--- config.mk ---
export PLATFORM = asap7
export DESIGN_NAME = div_seq
export DESIGN_NICKNAME = d
export VERILOG_FILES = /design/src/rtl/div_seq_pkg.sv /design/src/rtl/div_seq.sv
export SDC_FILE = /design/constraint.sdc
export NUM_CORES = 1
export LEC_CHECK = 0
export BUFFER_PORTS_ARGS = -buffer_cell BUFx4_ASAP7_75t_R
export CAP_MARGIN = 30
export CORE_UTILIZATION = 51
export CORNER = TC
export CTS_CLUSTER_DIAMETER = 8
export DETAILED_ROUTE_END_ITERATION = 8
export HOLD_SLACK_MARGIN = 3.0
export PLACE_DENSITY_LB_ADDON = 0.15
export SLEW_MARGIN = 25
export SYNTH_ARGS = -nofsm -noshare
export SYNTH_HDL_FRONTEND = slang
export SYNTH_SLANG_ARGS = --single-unit
--- constraint.sdc ---
# times in ps, capacitances in fF
create_clock -name clk -period 550 [get_ports clk]
set_input_delay 110 -clock clk [delete_from_list [all_inputs] [get_ports clk]]
set_output_delay 110 -clock clk [all_outputs]
set_load 2 [all_outputs]
--- src/rtl/div_seq_pkg.sv ---
// Shared encodings for the sequential divider: FSM states and handshake levels.
package div_seq_pkg;

    typedef enum logic [1:0] {
        DIV_FREE   = 2'b00,
        DIV_BYZERO = 2'b01,
        DIV_ON     = 2'b10,
        DIV_END    = 2'b11
    } div_state_e;

    localparam logic DIV_START            = 1'b1;
    localparam logic DIV_STOP             = 1'b0;
    localparam logic DIV_RESULT_READY     = 1'b1;
    localparam logic DIV_RESULT_NOT_READY = 1'b0;

endpackage

--- src/rtl/div_seq.sv ---
// Radix-2 restoring divider shared by EX: signed/unsigned DIV and MOD, one
// quotient bit per cycle, result returned as {remainder, quotient}.
module div_seq
    import div_seq_pkg::*;
#(
    parameter int WIDTH = 32,
    parameter int CNT_W = 6
) (
    input  logic               clk,
    input  logic               rst,
    input  logic               signed_div_i,
    input  logic [WIDTH-1:0]   opdata1_i,
    input  logic [WIDTH-1:0]   opdata2_i,
    input  logic               start_i,
    input  logic               annul_i,
    output logic [2*WIDTH-1:0] result_o,
    output logic               ready_o,
    output logic               busy_o
);

    div_state_e         state_q, state_d;
    logic [CNT_W-1:0]   cnt_q, cnt_d;
    logic [WIDTH-1:0]   dvd_q, dvd_d;
    logic [WIDTH-1:0]   dvs_q, dvs_d;
    logic [WIDTH:0]     rem_q, rem_d;
    logic [WIDTH-1:0]   quo_q, quo_d;
    logic               neg1_q, neg1_d, neg2_q, neg2_d, sgn_q, sgn_d;
    logic [2*WIDTH-1:0] res_q, res_d;
    logic [2*WIDTH-1:0] result_q, result_d;
    logic               ready_q, ready_d, busy_q, busy_d;

    logic [WIDTH:0]     shifted, trial;
    logic [WIDTH-1:0]   rem_fix, quo_fix;
    logic               last_iter;

    assign last_iter = (cnt_q == CNT_W'(WIDTH));

    always_ff @(posedge clk) begin
        if (rst) begin
            state_q  <= DIV_FREE;
            cnt_q    <= '0;
            dvd_q    <= '0;
            dvs_q    <= '0;
            rem_q    <= '0;
            quo_q    <= '0;
            neg1_q   <= 1'b0;
            neg2_q   <= 1'b0;
            sgn_q    <= 1'b0;
            res_q    <= '0;
            result_q <= '0;
            ready_q  <= DIV_RESULT_NOT_READY;
            busy_q   <= 1'b0;
        end else begin
            state_q  <= state_d;
            cnt_q    <= cnt_d;
            dvd_q    <= dvd_d;
            dvs_q    <= dvs_d;
            rem_q    <= rem_d;
            quo_q    <= quo_d;
            neg1_q   <= neg1_d;
            neg2_q   <= neg2_d;
            sgn_q    <= sgn_d;
            res_q    <= res_d;
            result_q <= result_d;
            ready_q  <= ready_d;
            busy_q   <= busy_d;
        end
    end

    // Annul wins over everything; start dropping mid-divide is ignored.
    always_comb begin
        state_d = state_q;
        if (annul_i) begin
            state_d = DIV_FREE;
        end else begin
            case (state_q)
                DIV_FREE:   if (start_i == DIV_START)
                                state_d = (opdata2_i == '0) ? DIV_BYZERO : DIV_ON;
                DIV_BYZERO: state_d = DIV_END;
                DIV_ON:     if (last_iter) state_d = DIV_END;
                DIV_END:    if (start_i == DIV_STOP) state_d = DIV_FREE;
                default:    state_d = DIV_FREE;
            endcase
        end
    end

    always_comb begin
        shifted = {rem_q[WIDTH-1:0], dvd_q[WIDTH-1]};
        trial   = shifted - {1'b0, dvs_q};
        quo_fix = (sgn_q && (neg1_q ^ neg2_q)) ? (~quo_q + 1'b1) : quo_q;
        rem_fix = (sgn_q && neg1_q) ? (~rem_q[WIDTH-1:0] + 1'b1) : rem_q[WIDTH-1:0];

        cnt_d  = cnt_q;
        dvd_d  = dvd_q;
        dvs_d  = dvs_q;
        rem_d  = rem_q;
        quo_d  = quo_q;
        neg1_d = neg1_q;
        neg2_d = neg2_q;
        sgn_d  = sgn_q;
        res_d  = res_q;

        if (!annul_i) begin
            case (state_q)
                DIV_FREE: if (start_i == DIV_START) begin
                    neg1_d = signed_div_i & opdata1_i[WIDTH-1];
                    neg2_d = signed_div_i & opdata2_i[WIDTH-1];
                    sgn_d  = signed_div_i;
                    dvd_d  = neg1_d ? (~opdata1_i + 1'b1) : opdata1_i;
                    dvs_d  = neg2_d ? (~opdata2_i + 1'b1) : opdata2_i;
                    rem_d  = '0;
                    quo_d  = '0;
                    cnt_d  = '0;
                    res_d  = '0;
                end
                DIV_BYZERO: res_d = '0;
                DIV_ON: begin
                    if (last_iter) begin
                        res_d = {rem_fix, quo_fix};
                    end else begin
                        // Borrow in the top bit means the trial went negative: restore.
                        rem_d = trial[WIDTH] ? shifted : trial;
                        quo_d = {quo_q[WIDTH-2:0], ~trial[WIDTH]};
                        dvd_d = {dvd_q[WIDTH-2:0], 1'b0};
                        cnt_d = cnt_q + 1'b1;
                    end
                end
                default: ;
            endcase
        end
    end

    // Outputs lag the state by one edge but drop on the same edge END is left.
    always_comb begin
        ready_d  = (state_q == DIV_END) && (state_d == DIV_END);
        result_d = ready_d ? res_q : '0;
        busy_d   = ((state_q == DIV_ON) || (state_q == DIV_BYZERO)) && !annul_i;
    end

    assign result_o = result_q;
    assign ready_o  = ready_q;
    assign busy_o   = busy_q;

endmodule

==> results.yml, run 1 <==
detailed_routing:
  drt_first_iter_violations: 389
  drt_wl_total_mm: 4.26
  ant_nets: 0
  vias_per_cell: 7.62
  dr.pass1.iters: 4
  routedWlPerCell_um: 2.17
  drc: 0
  via_count: 14949
die:
  fp.coreArea_um2: 437
  io_pins: 135
  rows: 77
  fp.dieH_um: 23.1
  die_w_um: 23.1
  fp.dieArea_um2: 532
  initial_utilization_pct: 51.9
timing:
  maxSlewHeadroom_pct: 28.4
  period_needed_ps: 516
  slew_viol_final: 0
  tns_ps: 0
  worst_clock_skew_ps: 7.83
  min_period_over_period_pct: 93.8
  finalSetupViolCount: 0
  hold_viol_final: 0
  max_freq_mhz: 1940
  rsz0062_at_grt: "false"
  max_slew.worst_pin.slew_ps: 229
finish:
  n_fill_cell: 2278
  final_common_cell: "DFFHQNx1"
  fin_nets: 1852
  antennaDiodeCount: 0
  area_growth_pct: 9.66
  final_cell_mix: "DFFHQNx1 (269), AND2x2 (170), XNOR2x2 (151), BUFx4 (139), INVx1 (130)"
  finalNonFillerCells: 1961
  seq_area_um2: 78.4
  drive_above_1_share_pct: 42.1
  multi_input_area_um2: 134
clock_network:
  cts.htree.levels: 2
  cts_sinks: 269
  clk_path_buf_depth: 3
  cts-root-buf: "BUFx4"
  hold_buffers: 0
  cts_resized: 0
  cts_buffers: 34
  cts_tree: "done"
  clk_latency_ps: 97
  cts_setup_buffers: 0
  cts.clk_slew.worst_paths_ps: 15
critical_path:
  rr_endpoint: "rem_q[31]"
  slowest_stage: "OR4x1"
  crit_end: "rem_q[31]"
  path_depth: 13
  crit_chain: "INVx1, NAND2x1, FAx1, INVx1, MAJx2, MAJx2, AO22x1, AND2x2, OA21x2, OR4x1, BUFx3, NAND2x1, OAI21x1"
  critPathBufInv: 3
  critPathLaunch: "dvs_q[0]"
  max_stage_delay_ps: 75
  crit_path_start_kind: "flip-flop"
  cp_max_fo: 12
  worstSetupEndpointType: "flip-flop"
  arrival_ps: 601
  r2r_setup_slack_ps: 34
  timing.rr.start: "dvs_q[0]"
  path_class: "flip-flop to flip-flop"
  r2r.worst_path.cells: 13
  path_delay_family: "simple AND/OR/NAND/NOR gates"
  crit_required_ps: 636
hold_path:
  hold_path_class: "flip-flop to flip-flop"
  whs_path_depth: 1
status:
  outcome: "completed"
pwr:
  pwr_density_cell_nw_per_um2: 5180
  ir_drop_mv: 2.27
  leakage_uw: 0.246
global_route:
  grt.total_usage_pct: 9.54
  gr-total-overflow: 0
  grt_pass1_wl_mm: 6.84
  grt_max_degree: 75
  grt_pass1_vias: 13759
logic_synthesis:
  syn_area_um2: 226
  syn_nets: 1763
  ys_ff_latch: 269
  synth-async-reset-ratio_pct: 0
  synth.avg_cell_area_um2: 0.134
  synth_top_area_cell: "DFFHQNx1"
  synth_flop_cell: "DFFHQNx1"
  synth_top_area_share_pct: 34.6
  ys_types: 37
  ys_warn_count: 1
  ys_seq_area_share_pct: 34.6
  synth_cells: 1693
  synthTopCellsByArea: "DFFHQNx1 (35%), XNOR2x2 (11%), AND2x2 (6.6%), OAI22x1 (6.1%), AO21x1 (4.6%)"
placed_design:
  dp.cells: 1899
  gp_congestion: 0.617
  dp_hpwl_mm: 3.09
  io_buffers: 134
job:
  maxCapViolCount: 0
## where the power goes
group | switching [uW] | internal, uW | total, uW
clock network | 209 | 274 | 483
registers | 14.0 | 596 | 610
logic | 91.6 | 100 | 192
## flip-flops by register name, summed over array words and instances (netlist names)
signal / flops
cnt_q: 6
result_o: 64
rem_q: 32
ready_o: 1
dvd_q: 32
sgn_q: 1
state_q: 2
res_q: 64
neg1_q: 1
dvs_q: 32
quo_q: 32
busy_o: 1
neg2_q: 1
## cell type report
| type | count | area share, % |
|---|---|---|
| sequential | 269 | 31.6 |
| clock inverter | 4 | 0.135 |
| tap | 154 | 1.81 |
| timing repair buffer | 172 | 7.10 |
| inverter | 131 | 2.31 |
| clock buffer | 57 | 3.28 |
| multi-input combinational | 1174 | 53.8 |
## layer usage
metal / GRT usage [%] / wire (um)
M2: 24.2 / 1890
M3: 18.0 / 1940
M4: 2.45 / 318
M5: 2.03 / 111
M6: 0 / 0
M7: 0 / 0
## stage by stage
stage	utilization, %	instance area [um^2]	total power, uW	setup slack (ps)	hold slack [ps]
floorplan	-	226	787	0.117	52.5
global placement	54.8	239	819	-0.677	53.8
detailed placement	54.8	239	820	-4.66	54.0
CTS	56.8	248	1290	35.8	46.7
global route	56.9	248	1320	13.6	46.3
finish	56.9	248	1290	34.1	50.3
## kinds of logic (layout without fill, tap and decap cells)
group                      count (synthesis)  in the layout  synth area share (%)
and+or+nand+nor                          517            517                  21.0
AOI/OAI and AO/OA                        463            463                  24.4
DFF                                      269            269                  34.6
buffers and inverters                    250            364                  6.39
xor gates and xnor gates                 181            181                  12.8
adders and majority gates                 13             13                 0.785
## how the worst min path moves through the flow
stage | end | start
after CTS | dvs_q[23] | opdata2_i[23]
after floorplan | res_q[63] | res_q[63]
after detailed placement | res_q[30] | res_q[30]
after global routing | dvs_q[23] | opdata2_i[23]
final | result_o[33] | res_q[33]
after global placement | res_q[60] | res_q[60]
## Yosys cell counts, drive strengths merged (54+ instances only)
master,instances
OA211,72
AO21,120
INV,131
NAND2,58
AND2,170
XNOR2,151
BUF,119
OR3,59
OA21,54
NOR2,86
DFFHQN,269
OAI22,95
(Power assumes the default switching activity.)
==> run 2, diff against run 1 <==
Settings changed: ABC_AREA set to 1, CORE_UTILIZATION 51 to 45.
==> results.yml, run 2 <==
die:
  die_w_um: 26.4
  rows: 89
  fp.dieH_um: 26.4
  fp.coreArea_um2: 584
  fp.dieArea_um2: 695
  initial_utilization_pct: 45.7
  io_pins: 135
hold_path:
  holdCritStartpoint: "opdata2_i[30]"
  whs_path_depth: 3
  hold_end: "dvs_q[30]"
  hold_path_class: "input pin to flip-flop"
logic_synthesis:
  synthTopCellsByArea: "DFFHQNx1 (29%), AOI21x1 (9.9%), NAND2x1 (7.3%), NOR2x1 (5.0%), XOR2x2 (4.9%)"
  ys_warn_count: 1
  synth_top_area_cell: "DFFHQNx1"
  synth_common_cells: "INVx1 (283), DFFHQNx1 (269), AOI21x1 (227), NAND2x1 (224), NOR2x1 (154)"
  synth.avg_cell_area_um2: 0.122
  ys_ff_latch: 269
  synth_cells: 2192
  synth-async-reset-ratio_pct: 0
  yosys.cell_count.top_type: "INVx1"
  ys_types: 40
  syn_area_um2: 267
  ys_seq_area_share_pct: 29.4
  synth_top_area_share_pct: 29.4
  syn_nets: 2262
  synth_flop_cell: "DFFHQNx1"
critical_path:
  slowest_stage: "XOR2x2"
  path_delay_family: "simple AND/OR/NAND/NOR gates"
  critPathBufInv: 2
  crit_top_cell: "NAND2x1"
  path_class: "flip-flop to flip-flop"
  r2r.worst_path.cells: 14
  timing.rr.start: "dvs_q[0]"
  worstSetupEndpointType: "flip-flop"
  r2r_setup_slack_ps: 94
  arrival_ps: 527
  rr_endpoint: "rem_q[24]"
  crit_chain: "INVx1, NAND2x1, FAx1, INVx1, NAND2x1, AOI21x1, NAND2x1, AOI21x1, OAI21x1, NAND2x2, XOR2x2, NAND2x1, NAND2x1, AOI21x1"
  cp_max_fo: 17
  crit_required_ps: 621
  crit_path_start_kind: "flip-flop"
  max_stage_delay_ps: 73
  path_depth: 14
global_route:
  grt_pass1_vias: 16040
  grt_pass1_wl_mm: 8.26
  grt_max_degree: 101
  grt.total_usage_pct: 8.92
  gr-total-overflow: 0
clock_network:
  hold_buffers: 0
  cts_tree: "done"
  cts_sinks: 269
  clk_latency_ps: 100
  cts.clk_slew.worst_paths_ps: 17
  cts.htree.levels: 1
  cts_setup_buffers: 0
  clk_path_buf_depth: 3
  cts_resized: 0
  cts-root-buf: "BUFx8"
  cts_buffers: 24
timing:
  min_period_over_period_pct: 82.8
  maxSlewHeadroom_pct: 21.9
  rsz0062_at_grt: "false"
  hold_viol_final: 0
  finalSetupViolCount: 0
  max_slew.worst_pin.slew_ps: 250
  worst_slack_ps: 94.4
  worst_clock_skew_ps: 13.2
  tns_ps: 0
  slew_viol_final: 0
  max_freq_mhz: 2190
  period_needed_ps: 456
detailed_routing:
  ant_nets: 0
  via_count: 17491
  drt_first_iter_violations: 234
  drt_wl_total_mm: 5.21
  routedWlPerCell_um: 2.13
  vias_per_cell: 7.15
  drc: 0
  dr.pass1.iters: 3
finish:
  drive_above_1_share_pct: 27.9
  final_common_cell: "INVx1"
  fin_nets: 2321
  antennaDiodeCount: 0
  area_growth_pct: 9.49
  finalNonFillerCells: 2447
  final_cell_mix: "INVx1 (278), DFFHQNx1 (269), AOI21x1 (227), NAND2x1 (224), NOR2x1 (154)"
  n_fill_cell: 3022
job:
  maxCapViolCount: 0
placed_design:
  dp_hpwl_mm: 4.04
  post-place-ws_ps: 69.2
  gp_congestion: 0.578
  io_buffers: 134
  dp.cells: 2401
pwr:
  pwr_density_cell_nw_per_um2: 5330
  ir_drop_mv: 2.22
  leakage_uw: 0.271
  finalPower_uw: 1560
status:
  outcome: "completed"
==> run 2: where the power goes <==
part / total, uW / internal, uW / switching (uW)
Sequential: 617 / 601 / 16.2
Clock: 662 / 333 / 329
Combinational: 278 / 121 / 157
==> run 2: worst max path at each step <==
stage,to,startpoint,slack (ps)
5_1_grt,rem_q[24],dvs_q[0],78
6_report,rem_q[24],dvs_q[0],94
3_3_place_gp,result_o[60],opdata2_i[2],75
3_5_place_dp,result_o[57],opdata2_i[2],69
4_1_cts,rem_q[24],dvs_q[0],97
2_1_floorplan,result_o[25],opdata2_i[3],139
==> run 2: stage by stage <==
| step | hold slack, ps | instance area (um^2) | util [%] |
|---|---|---|---|
| floorplan | 55.9 | 267 | - |
| CTS | 38.1 | 292 | 49.9 |
| finish | 43.5 | 292 | 50.1 |
| global placement | 58.0 | 277 | 47.5 |
| global route | 37.0 | 292 | 50.1 |
| detailed placement | 58.3 | 277 | 47.5 |
==> run 2: cells by family (layout without fill, tap and decap cells) <==
logic type,count (synthesis),in the layout,synth area share (%)
fa+ha+maj,2,2,0.126
xor+xnor,120,120,7.25
simple gates,740,740,28.0
compound gates,646,646,26.3
buf+inv,415,492,8.99
flops,269,269,29.4
==> run 2: cell type report <==
cell class	count	area [um^2]	area share (%)
flip-flops and latches	269	78.4	26.8
clock inverters	19	6.84	2.34
repair buffers	160	17.2	5.87
inverters	288	12.8	4.37
multi-input cells	1508	165	56.3
well taps	178	5.19	1.78
clock buffers	25	7.38	2.52
==> run 2: tightest hold or removal path: stages <==
cell and delay (ps):
BUFx4 23, AOI21x1 12, AOI21x1 9
==> run 2: metal layers <==
metal	GRT usage (%)	up-vias	wire, um
M7	0	-	0
M6	0	0	0
M5	1.36	0	92
M4	1.72	86	300
M3	16.6	578	2350
M2	23.8	9595	2470
M1	-	7232	-
